==> src/rtl/debug_mem_dumper_if.sv <==
// Signal bundle between the memory dumper, the data-memory debug read port
// and the UART transmitter; the dumper takes the master side.
interface debug_mem_dumper_if #(
    parameter int NB_DATA   = 32,
    parameter int NB_BYTE   = 8,
    parameter int NUM_DIREC = 7
);
    logic                 i_start;
    logic [NUM_DIREC-1:0] o_debug_read_mem_address;
    logic [NB_DATA-1:0]   i_debug_read_mem;
    logic [NB_BYTE-1:0]   o_tx_data;
    logic                 o_tx_start;
    logic                 i_tx_done;
    logic                 o_busy;
    logic                 o_done;

    modport master (
        input  i_start,
        input  i_debug_read_mem,
        input  i_tx_done,
        output o_debug_read_mem_address,
        output o_tx_data,
        output o_tx_start,
        output o_busy,
        output o_done
    );

    modport slave (
        output i_start,
        output i_debug_read_mem,
        output i_tx_done,
        input  o_debug_read_mem_address,
        input  o_tx_data,
        input  o_tx_start,
        input  o_busy,
        input  o_done
    );
endinterface

==> src/rtl/debug_mem_dumper.sv <==
// Streams the whole data memory out through the UART, one word at a time,
// least-significant byte first, on a single-cycle start request.
module debug_mem_dumper #(
    parameter int NB_DATA   = 32,
    parameter int NB_BYTE   = 8,
    parameter int NUM_SLOTS = 128,
    parameter int NUM_DIREC = $clog2(NUM_SLOTS)
) (
    input logic                i_clock,
    input logic                i_reset,
    debug_mem_dumper_if.master bus
);

    localparam logic [NUM_DIREC-1:0] LAST_ADDR = NUM_DIREC'(NUM_SLOTS - 4);
    localparam logic [NUM_DIREC-1:0] WORD_STEP = NUM_DIREC'(4);

    typedef enum logic [2:0] {
        IDLE,
        ADDR,
        LATCH,
        SEND,
        WAIT_TX,
        FINISH
    } state_t;

    state_t               state;
    logic [NUM_DIREC-1:0] address;
    logic [1:0]           byte_cnt;
    logic [NB_DATA-1:0]   word_reg;
    logic [NB_BYTE-1:0]   tx_data;
    logic                 tx_start;
    logic                 busy;
    logic                 done;

    function automatic logic [NB_BYTE-1:0] byte_of(
        input logic [NB_DATA-1:0] word,
        input logic [1:0]         idx
    );
        return word[int'(idx) * NB_BYTE +: NB_BYTE];
    endfunction

    // Outputs are registered: the byte and strobe for SEND are loaded on the
    // edge that enters SEND, so o_tx_start is high exactly while in SEND.
    always_ff @(posedge i_clock) begin
        if (i_reset) begin
            state    <= IDLE;
            address  <= '0;
            byte_cnt <= '0;
            word_reg <= '0;
            tx_data  <= '0;
            tx_start <= 1'b0;
            busy     <= 1'b0;
            done     <= 1'b0;
        end else begin
            tx_start <= 1'b0;
            done     <= 1'b0;
            case (state)
                IDLE: begin
                    if (bus.i_start) begin
                        address  <= '0;
                        byte_cnt <= '0;
                        busy     <= 1'b1;
                        state    <= ADDR;
                    end
                end
                // Address is held a full cycle so the falling-edge read settles.
                ADDR: begin
                    state <= LATCH;
                end
                LATCH: begin
                    word_reg <= bus.i_debug_read_mem;
                    byte_cnt <= '0;
                    tx_data  <= byte_of(bus.i_debug_read_mem, 2'd0);
                    tx_start <= 1'b1;
                    state    <= SEND;
                end
                SEND: begin
                    state <= WAIT_TX;
                end
                WAIT_TX: begin
                    if (bus.i_tx_done) begin
                        if (byte_cnt < 2'd3) begin
                            byte_cnt <= byte_cnt + 2'd1;
                            tx_data  <= byte_of(word_reg, byte_cnt + 2'd1);
                            tx_start <= 1'b1;
                            state    <= SEND;
                        end else if (address < LAST_ADDR) begin
                            address <= address + WORD_STEP;
                            state   <= ADDR;
                        end else begin
                            done  <= 1'b1;
                            state <= FINISH;
                        end
                    end
                end
                FINISH: begin
                    busy  <= 1'b0;
                    state <= IDLE;
                end
                default: begin
                    busy  <= 1'b0;
                    state <= IDLE;
                end
            endcase
        end
    end

    assign bus.o_debug_read_mem_address = address;
    assign bus.o_tx_data                = tx_data;
    assign bus.o_tx_start               = tx_start;
    assign bus.o_busy                   = busy;
    assign bus.o_done                   = done;

endmodule

==> src/flat_wrapper.sv <==
// flat-port wrapper written by rule: the top's interface ports become plain ports
module debug_mem_dumper_flat 
#(
    parameter int NB_DATA   = 32,
    parameter int NB_BYTE   = 8,
    parameter int NUM_SLOTS = 128,
    parameter int NUM_DIREC = $clog2(NUM_SLOTS)
)
  (i_clock, i_reset, bus_i_start, bus_i_debug_read_mem, bus_i_tx_done, bus_o_debug_read_mem_address, bus_o_tx_data, bus_o_tx_start, bus_o_busy, bus_o_done);
  debug_mem_dumper_if #(.NB_DATA(NB_DATA), .NB_BYTE(NB_BYTE), .NUM_DIREC(NUM_DIREC)) bus_i ();
  input logic i_clock;
  input logic i_reset;
  input wire logic [$bits(bus_i.i_start)-1:0] bus_i_start;
  input wire logic [$bits(bus_i.i_debug_read_mem)-1:0] bus_i_debug_read_mem;
  input wire logic [$bits(bus_i.i_tx_done)-1:0] bus_i_tx_done;
  output wire logic [$bits(bus_i.o_debug_read_mem_address)-1:0] bus_o_debug_read_mem_address;
  output wire logic [$bits(bus_i.o_tx_data)-1:0] bus_o_tx_data;
  output wire logic [$bits(bus_i.o_tx_start)-1:0] bus_o_tx_start;
  output wire logic [$bits(bus_i.o_busy)-1:0] bus_o_busy;
  output wire logic [$bits(bus_i.o_done)-1:0] bus_o_done;
  assign bus_i.i_start = bus_i_start;
  assign bus_i.i_debug_read_mem = bus_i_debug_read_mem;
  assign bus_i.i_tx_done = bus_i_tx_done;
  assign bus_o_debug_read_mem_address = bus_i.o_debug_read_mem_address;
  assign bus_o_tx_data = bus_i.o_tx_data;
  assign bus_o_tx_start = bus_i.o_tx_start;
  assign bus_o_busy = bus_i.o_busy;
  assign bus_o_done = bus_i.o_done;
  debug_mem_dumper #(.NB_DATA(NB_DATA), .NB_BYTE(NB_BYTE), .NUM_SLOTS(NUM_SLOTS), .NUM_DIREC(NUM_DIREC)) u_core (.i_clock(i_clock), .i_reset(i_reset), .bus(bus_i));
endmodule
==> config.mk <==
export PLATFORM = ihp-sg13g2
export DESIGN_NAME = debug_mem_dumper_flat
export DESIGN_NICKNAME = d
export VERILOG_FILES = /design/src/rtl/debug_mem_dumper_if.sv /design/src/rtl/debug_mem_dumper.sv /design/src/flat_wrapper.sv
export SDC_FILE = /design/constraint.sdc
export NUM_CORES = 1
export LEC_CHECK = 0
export ABC_AREA = 1
export CAP_MARGIN = 10
export CORE_ASPECT_RATIO = 2
export CORE_MARGIN = 24
export CORE_UTILIZATION = 55
export CTS_CLUSTER_SIZE = 5
export DETAILED_ROUTE_END_ITERATION = 8
export DONT_BUFFER_PORTS = 1
export GPL_ROUTABILITY_DRIVEN = 0
export PLACE_DENSITY = 0.83
export RECOVER_POWER = 100
export SETUP_SLACK_MARGIN = 0.3
export SLEW_MARGIN = 20
export SYNTH_ARGS = -nofsm -noshare
export SYNTH_HDL_FRONTEND = slang
export SYNTH_SLANG_ARGS = --single-unit
==> constraint.sdc <==
create_clock -name i_clock -period 1.05 [get_ports i_clock]
set_input_delay 0 -clock i_clock [delete_from_list [all_inputs] [get_ports i_clock]]
set_output_delay 0 -clock i_clock [all_outputs]
set_load 0.1 [all_outputs]
Word level (Yosys, flattened, before mapping)
Cells that the tools add are included.
- flip-flop bits (word level): 55
- bits of input ports: 36
- output and inout bits: 18
- logic and storage cells: 59
- add/subtract/negate cells: 2
- $lt $le $gt $ge: 2
- eq/ne operators: 9
- shifts and indexed selects: 1
- mux-type cells: 23
- bitwise logic cells: 3
- reductions and logical operators: 11
- operators by type and width (cell ; count):
    indexed part select 32 x 6 -> 8 bit ; 1
    two-way mux 7 bit ; 4
    two-way mux 8 bit ; 2
    one-hot mux 8 bit (2 select lines) ; 1
    one-hot mux 3 bit (5 select lines) ; 1
    one-hot mux 7 bit (2 select lines) ; 1
    two-way mux 3 bit ; 4
    OR reduction 4 bit ; 2
    adder 7 x 3 -> 7 bit (second input constant) ; 1
    < comparator 7 bit (second input constant) ; 1
    == test 3 x 2 -> 1 bit (second input constant) ; 2
    two-way mux 2 bit ; 3
    != test 2 bit (second input constant) ; 3
    one-hot mux 2 bit (3 select lines) ; 1
    AND reduction 5 bit ; 1
    two-way mux 1 bit ; 4
    != test 2 x 1 -> 1 bit (second input constant) ; 2
    one-hot mux 1 bit (2 select lines) ; 2
    AND reduction 2 bit ; 2
    AND reduction 4 bit ; 1
    nonzero test 2 bit ; 2
    == test 3 x 1 -> 1 bit (second input constant) ; 1
    == test 3 bit (second input constant) ; 1
    zero test 3 bit ; 1
    5 further kinds ; 7

Logic depth before layout (Yosys ltp)
Gate-level depths: netlist (run 1).
- depth after elaboration: 5
- mapped depth: 9
- depth with buffers taken out: 9

Least setup slack after synthesis (run 1)
Ideal clock, no wire load.
- path kind: register to register
- from: reg u_core.address[2], in the netlist u_core.bus.o_debug_read_mem_address[2]
- to: reg u_core.address[3], in the netlist u_core.bus.o_debug_read_mem_address[3]
- library setup time: 0.124 ns
- arrival time: 1.162 ns
- data required time: 0.926 ns
- slack: -0.236 ns
- cell stages (with the launch flop): 7
- path buffers: 0
- period minus slack after synthesis: 1.286 ns
- path through: dfrbpq_1 nand2_1 nor3_2 nand3_1 nand2_2 nand2_1 a21oi_1
- cells in the longest elaborated chain, start to end: 5
- elaborated cells on any way between the ends: 8
- classes of those cells: 1 x add/sub; 1 x order compare; 1 x eq/ne; 4 x mux; 1 x reduce/logical
- RTL lines (what ; RTL line ; RTL):
    from (decl) ; debug_mem_dumper.sv:27 ; logic [NUM_DIREC-1:0] address;
    from (signal assigned) ; debug_mem_dumper.sv:88 ; address <= address + WORD_STEP;
    adder 7 x 3 -> 7 bit ; debug_mem_dumper.sv:88 ;
    two-way mux 7 bit ; debug_mem_dumper.sv:87 ; end else if (address < LAST_ADDR) begin
    two-way mux 7 bit ; debug_mem_dumper.sv:82 ; if (byte_cnt < 2'd3) begin
    two-way mux 7 bit ; debug_mem_dumper.sv:81 ; if (bus.i_tx_done) begin
    one-hot mux 7 bit (2 select lines) ; debug_mem_dumper.sv:57 ; case (state)
Several ways; a longest one is shown, not always the timed one. The select of a mux whose other input is x is not followed.
A chain may end at the register's enable or synchronous reset.

Final worst setup path (run 1)
- from: reg u_core.state[1]
- to: reg u_core.tx_data[4], in the netlist u_core.bus.o_tx_data[4]
- cells in the longest elaborated chain, start to end: 3
- elaborated cells on any way between the ends: 7
- classes of those cells: 4 x eq/ne; 1 x mux; 2 x reduce/logical
- RTL lines (what ; RTL line ; RTL):
    from (decl) ; debug_mem_dumper.sv:26 ; state_t state;
    from (signal assigned) ; debug_mem_dumper.sv:46 ; state <= IDLE;
    from (signal assigned) ; debug_mem_dumper.sv:63 ; state <= ADDR;
    from (signal assigned) ; debug_mem_dumper.sv:68 ; state <= LATCH;
    == test 3 bit / == test 3 x 2 -> 1 bit (equally long branches) ; debug_mem_dumper.sv:57 ;
    != test 2 x 1 -> 1 bit (no line), or another cell as far along ; -- ;
    AND reduction 3 bit (no line) ; -- ;
    to (signal assigned) ; debug_mem_dumper.sv:73 ; tx_data <= byte_of(bus.i_debug_read_mem, 2'd0);
    to (signal assigned) ; debug_mem_dumper.sv:84 ; tx_data <= byte_of(word_reg, byte_cnt + 2'd1);
    to (decl) ; debug_mem_dumper.sv:30 ; logic [NB_BYTE-1:0] tx_data;
Several ways; a longest one is shown, not always the timed one.

==> metrics.md, run 1 <==
| Metric | Value |
|---|---|
| Count leader, synth | dfrbpq_1 |
| Root Buffer | buf_4 |
| Syn Inst Count | 318 |
| Yosys warns | 1 |
| # DRC | 0 |
| CTS Buf Count | 9 |
| Post-synth top area share | 54.2% |
| Initial Utilization | 56.7% |
| Seq pwr share | 58.6% |
| Relative slew margins | 82.7% |
| Final hold violation count | 0 |
| Post-synth top cells | 53 x dfrbpq_1, 48 x a21oi_1, 48 x o21ai_1 |
| Yosys top cell by area | dfrbpq_1 |
| Area contributors post-synth | dfrbpq_1 54%, a21oi_1 9.1%, o21ai_1 9.1% |
| Total power | 0.00533 W |
| RSZ-0062 raised after global routing | yes |
| Drt pass-1 iters | 4 |
| Kind of critical path | register to register |
| # rows | 34 |
| Metal4 WL | 2.37 mm |
| Routed wire length | 15.2 mm |
| Net load switching power | 0.00133 W |
| Crit-path cells | nor2_2 -> nand2_2 -> nor2_2 -> nand2_2 -> nand2_2 -> buf_8 -> o21ai_1 -> nor2_1 -> nor2_1 |
| DP Wirelength | 7.53 mm |
| Num ports | 54 |
| Metal2 WL | 7.62 mm |
| TritonCTS Sinks | 53 |
| Total Routing Usage GR | 8.53% |
| CP Capture Point | u_core.bus.o_tx_data[4] |
| Post-synth cell types | 25 |
| Design area | 7380 um^2 |
| Critical path arrival | 1.29 ns |
| Switching share of power | 25.0% |
| FF-to-FF End | u_core.bus.o_tx_data[4] |
| Max FFs per register | 32 |
| Diode count | 0 |
| Setup ws final | -0.113 ns |
| Crit path launch type | register |
| Slowest cell on crit path | dfrbpq_2 |
| Vias per cell | 6.22 |
| Flop2flop setup slack | -0.11 ns |
| Pwr dens | 723 nW/um^2 |
| Clk network pwr share | 16.3% |
| Most common cell on crit path | nand2_2 |
| DP Area | 5410 um^2 |
| Drt initial violations | 373 |
| Sequential share of the synthesized area | 54.2% |
| Grt ovf | 0 |
| Tmin final | 1.16 ns |
| Worst skew pair latency | 0.25 ns |
| WL Metal3 | 5.17 mm |
| CTS max path bufs | 2 |
| Worst-path clk slew | 0.06 ns |
| Port buffer count | 0 |
| Core Area | 8450 um^2 |
| Setup Skew | 0.0148 ns |
| Antenna violations before repair | 0 |
| Max incr delay on CP | 0.22 ns |
| Crit-path max FO | 8 |
| Hold Worst Slack | 0.0833 ns |
| Die area | 20500 um^2 |
| Status | finished, violations left |
| Crit path required time | 1.17 ns |
| Die Span Y | 180 um |
| Max-capacitance violation count | 0 |
| Fmax | 860 MHz |
| Leak Pwr | 145 nW |
| CTS tree | built |
| Tightest Hold Check Type | input pin to register |
| Failing checks | fanout limit, setup timing |
| Comb pwr share | 25.1% |
| Tap cells | 0 |
| Slew Limit Fails | 0 |
| Htree depth | 3 |
| Finished Core Util | 87.3% |
| Total of flip-flops plus latches after synthesis | 53 |
| Max-fanout violation count | 1 |
| Die width | 114 um |
| Number of global-route vias before repair | 2798 |
| Setup TNS | -0.977 ns |
| Area growth syn-to-layout | 54.0% |
| Critical path startpoint | u_core.state[1] |
| Tcrit/Tclk final | 111% |
| Slew @ Worst Pin | 0.435 ns |
| Remaining antenna violation count | 0 |
| Largest net degree at the start of global routing | 11 |
| Internal | 0.00400 W |
| R2r startpoint | u_core.state[1] |
| Peak VDD IR | 8.70 mV |
| CP Capture Type | register |
| R2R depth | 9 |
| Nets | 541 |
| Final setup viols | 18 |
| Cell Area, Synth | 4790 um^2 |
| Synth Area per Inst | 15.1 um^2 |
| First-pass GRT wire length | 19.0 mm |
| Share of cells above drive strength 1 | 19.2% |
| Commonest register cell after synthesis | dfrbpq_1 |
| Wirelength per Cell | 29.7 um |
| Via count | 3173 |
[worst max-delay path, delay by kind of cell, from the launching register on]
kind | cells | cell delay, ns
buffers and inverters | 1 | 0.11
AO/OA/AOI/OAI | 1 | 0.07
flip-flops | 1 | 0.22
AND/OR/NAND/NOR | 7 | 0.63
[worst min-delay path by stage]
stage	from	end	slack, ns	cells after the start
floorplan	bus_i_debug_read_mem[8]	u_core.word_reg[8]	0.1	2
global placement	i_reset	u_core.bus.o_debug_read_mem_address[4]	0.06	1
detailed placement	i_reset	u_core.bus.o_debug_read_mem_address[4]	0.06	1
CTS	i_reset	u_core.bus.o_debug_read_mem_address[4]	-0.19	1
global route	i_reset	u_core.bus.o_debug_read_mem_address[2]	0.09	4
finish	i_reset	u_core.bus.o_debug_read_mem_address[2]	0.08	4
[layout make-up]
| cell class | count | area, um^2 |
|---|---|---|
| clock inverter | 3 | 16.3 |
| tie | 55 | 399 |
| sequential | 53 | 2610 |
| clock buffer | 13 | 160 |
| inverter | 48 | 288 |
| timing repair buffer | 140 | 1990 |
| fill | 241 | 1070 |
| multi-input combinational | 198 | 1910 |
[kinds of logic after synthesis]
logic type	after synthesis	synth area share, %
XOR/XNOR	1	0.303
AO/OA/AOI/OAI	106	20.4
AND/OR/NAND/NOR	91	16.0
other	2	0.303
buffers and inverters	65	8.79
flip-flops	53	54.2
[cells in the final DEF (no fill, tap or decap), drive strengths merged]
master       count
dlygate4sd3     37
dfrbpq          53
tiehi           53
nand4            1
buf            116
a21oi           48
a22oi           10
nor2            29
tielo            2
nor2b           10
and2             1
nand2           27
inv             51
nor3             8
xnor2            1
o21ai           48
nand2b           1
nand3           14
[what timing repair did]
item / CTS / global route
hold buffers: 34 / 3
setup endpoints to repair: 67 / 54
hold endpoints to repair: 46 / 10
setup buffers: 29 / 32
pin swaps: 14 / 24
gates resized for setup: 64 / 37
[layer usage]
layer   vias up  part of all wire, %  global-route usage (%)
Metal3      276                   34                    10.8
Metal2     1477                   50                    23.6
Metal1     1418                    -                       -
Metal5        -                0.026                       0
Metal4        2                   16                    1.05
[metrics by stage]
stage / setup WS (ns) / instances
after CTS: 0.0414 / 475
after global placement: 0.0769 / 396
after floorplan: -0.00610 / 371
after global routing: -0.166 / 510
after detailed placement: -0.00105 / 396
final: -0.113 / 510
[power by group through the flow]
| stage | Clock (W) | Combinational, W | Sequential, W |
|---|---|---|---|
| 2_1_floorplan | 0 | 0.000439 | 0.00327 |
| 3_3_place_gp | 0 | 0.000677 | 0.00315 |
| 3_5_place_dp | 0 | 0.000699 | 0.00315 |
| 4_1_cts | 0.000823 | 0.00106 | 0.00311 |
| 5_1_grt | 0.000935 | 0.00141 | 0.00313 |
| 6_report | 0.000868 | 0.00134 | 0.00312 |
Note: power is estimated with default switching activity, not from simulation.
==> run 2, diff against run 1 <==
- MAX_ROUTING_LAYER: unset -> Metal4
==> run 2 against run 1 <==
The flow finishes with violations (hold timing, setup timing). Non-clock buffer count down 10. Register-to-register slack about the same. Clock skew up 0.0052 ns. Power up 0.13%. Setup slack worse by 0.0085 ns. Count of clock-buffer cells in the layout unchanged. Maximum frequency down 0.72%. Routed wire length up 4.3%. Critical endpoint is now u_core.bus.o_tx_data[1]. Global-route usage up 3.2 points.
==> metrics.md, run 2 (synthesized netlist as in run 1, its figures left out) <==
| Metric | Value |
|---|---|
| Status | finished, violations left |
| Failing checks | hold timing, setup timing |
| Critical path startpoint | u_core.state[1] |
| Commonest non-fill, non-tap cell in the layout | buf_1 |
| Largest net degree at the start of global routing | 11 |
| Area growth syn-to-layout | 50.9% |
| Slew Limit Fails | 0 |
| CTS max path bufs | 2 |
| Crit-path max FO | 4 |
| # rows | 34 |
| Wirelength per Cell | 31.6 um |
| Initial Utilization | 56.7% |
| Worst-path clk slew | 0.07 ns |
| Final hold violation count | 10 |
| Metal4 WL | 2.68 mm |
| First-pass GRT wire length | 19.1 mm |
| Critical path arrival | 1.29 ns |
| Kind of critical path | register to register |
| # DRC | 0 |
| Slew @ Worst Pin | 0.435 ns |
| Setup Skew | 0.0200 ns |
| R2r startpoint | u_core.state[1] |
| Relative slew margins | 82.7% |
| Tmin final | 1.17 ns |
| Number of global-route vias before repair | 2814 |
| Max-fanout violation count | 0 |
| Die width | 114 um |
| # fillers | 239 |
| Crit path required time | 1.17 ns |
| Hold Worst Slack | -0.202 ns |
| Pwr dens | 738 nW/um^2 |
| Root Buffer | buf_4 |
| Finished Core Util | 85.6% |
| CTS Buf Count | 9 |
| Peak VDD IR | 9.40 mV |
| Place WS | -0.00105 ns |
| Nets | 531 |
| Leak Pwr | 154 nW |
| Hold Startpoint | i_reset |
| RSZ-0062 raised after global routing | yes |
| Final setup viols | 21 |
| Total Routing Usage GR | 11.7% |
| Metal2 WL | 7.78 mm |
| Top routing layer used | Metal4 |
| Die area | 20500 um^2 |
| Diode count | 0 |
| Die Span Y | 180 um |
| Via count | 3273 |
| TritonCTS Sinks | 53 |
| CP Capture Type | register |
| WL Metal3 | 5.35 mm |
| Tap cells | 0 |
| Tcrit/Tclk final | 112% |
| Routed wire length | 15.8 mm |
| Max-capacitance violation count | 0 |
| Core Area | 8450 um^2 |
| Drt initial violations | 364 |
| Antenna violations before repair | 0 |
| Port buffer count | 0 |
| Vias per cell | 6.55 |
| Crit path launch type | register |
| DP Wirelength | 7.53 mm |
| Tightest Hold Check Type | input pin to register |
| Max FFs per register | 32 |
| Worst skew pair latency | 0.25 ns |
| Drt pass-1 iters | 5 |
| Htree depth | 3 |
| Share of cells above drive strength 1 | 18.4% |
| Num ports | 54 |
| Flop2flop setup slack | -0.12 ns |
| CTS tree | built |
| Fmax | 854 MHz |
| Remaining antenna violation count | 0 |
| CTS Hold Bufs | 34 |
| Commonest non-fill, non-tap cells in the layout | 69 x buf_1, 53 x tiehi, 48 x o21ai_1, 44 x inv_1, 43 x dfrbpq_1 |
| Setup ws final | -0.122 ns |
| Grt ovf | 0 |
run 2: changes by cell type in the layout (fill, tap and decap cells not counted), moves of 3 or more:
cell,previous run,this run
nand2_2,11,8
nand2_1,16,19
dlygate4sd3_1,37,34
buf_1,75,69
run 2: final timing paths:
| check | end | cells past startpoint |
|---|---|---|
| worst max-delay path | u_core.bus.o_tx_data[1] | 9 |
| worst min-delay path | u_core.bus.o_debug_read_mem_address[3] | 1 |
| worst max register to register | u_core.bus.o_tx_data[1] | 9 |
| worst min register to register | u_core.word_reg[29] | 2 |
run 2: what timing repair did:
action,4_1_cts,5_1_grt
setup endpoints to repair,67,54
gates resized for setup,64,27
pin swaps,14,20
setup buffers,29,25
hold endpoints to repair,46,10
run 2: final cells by class:
class / instances / area, um^2 / area share (%)
Sequential cell: 53 / 2610 / 36.2
Clock inverter: 3 / 16.3 / 0.226
Clock buffer: 13 / 160 / 2.21
Tie cell: 55 / 399 / 5.52
Timing Repair Buffer: 130 / 1870 / 25.9
Multi-Input combinational cell: 198 / 1890 / 26.1
Inverter: 48 / 281 / 3.89
run 2: per-layer routing:
layer | track usage [%] | up-vias
Metal1 | - | 1397
Metal4 | 1.03 | 0
Metal3 | 10.8 | 363
Metal2 | 23.6 | 1513
Metal5 | - | -
run 2: through the flow:
| stage | hold WS [ns] | TNS [ns] | cell area (um^2) | total power [W] | std cells |
|---|---|---|---|---|---|
| finish | -0.202 | -0.976 | 7230 | 0.00534 | 500 |
| floorplan | 0.0995 | -0.0195 | 5300 | 0.00371 | 371 |
| CTS | -0.193 | 0 | 6840 | 0.00499 | 475 |
| global route | -0.217 | -2.89 | 7230 | 0.00548 | 500 |
| global placement | 0.0625 | 0 | 5410 | 0.00382 | 396 |
| detailed placement | 0.0615 | -0.00105 | 5410 | 0.00385 | 396 |
run 2: report_power, final:
part	switching [W]	internal (W)	total (W)
Clock	0.000506	0.000369	0.000875
Combinational	0.000733	0.000602	0.00134
Sequential	0.000115	0.00301	0.00313
run 2: critical path, cell delays in order (launching register included):
cell and delay [ns]:
dfrbpq_2 0.23, nor2_2 0.12, nand2_2 0.11, nor2_2 0.08, nand2_2 0.06, nand2_2 0.08
buf_2 0.11, buf_1 0.09, o21ai_1 0.09, nor2_1 0.07
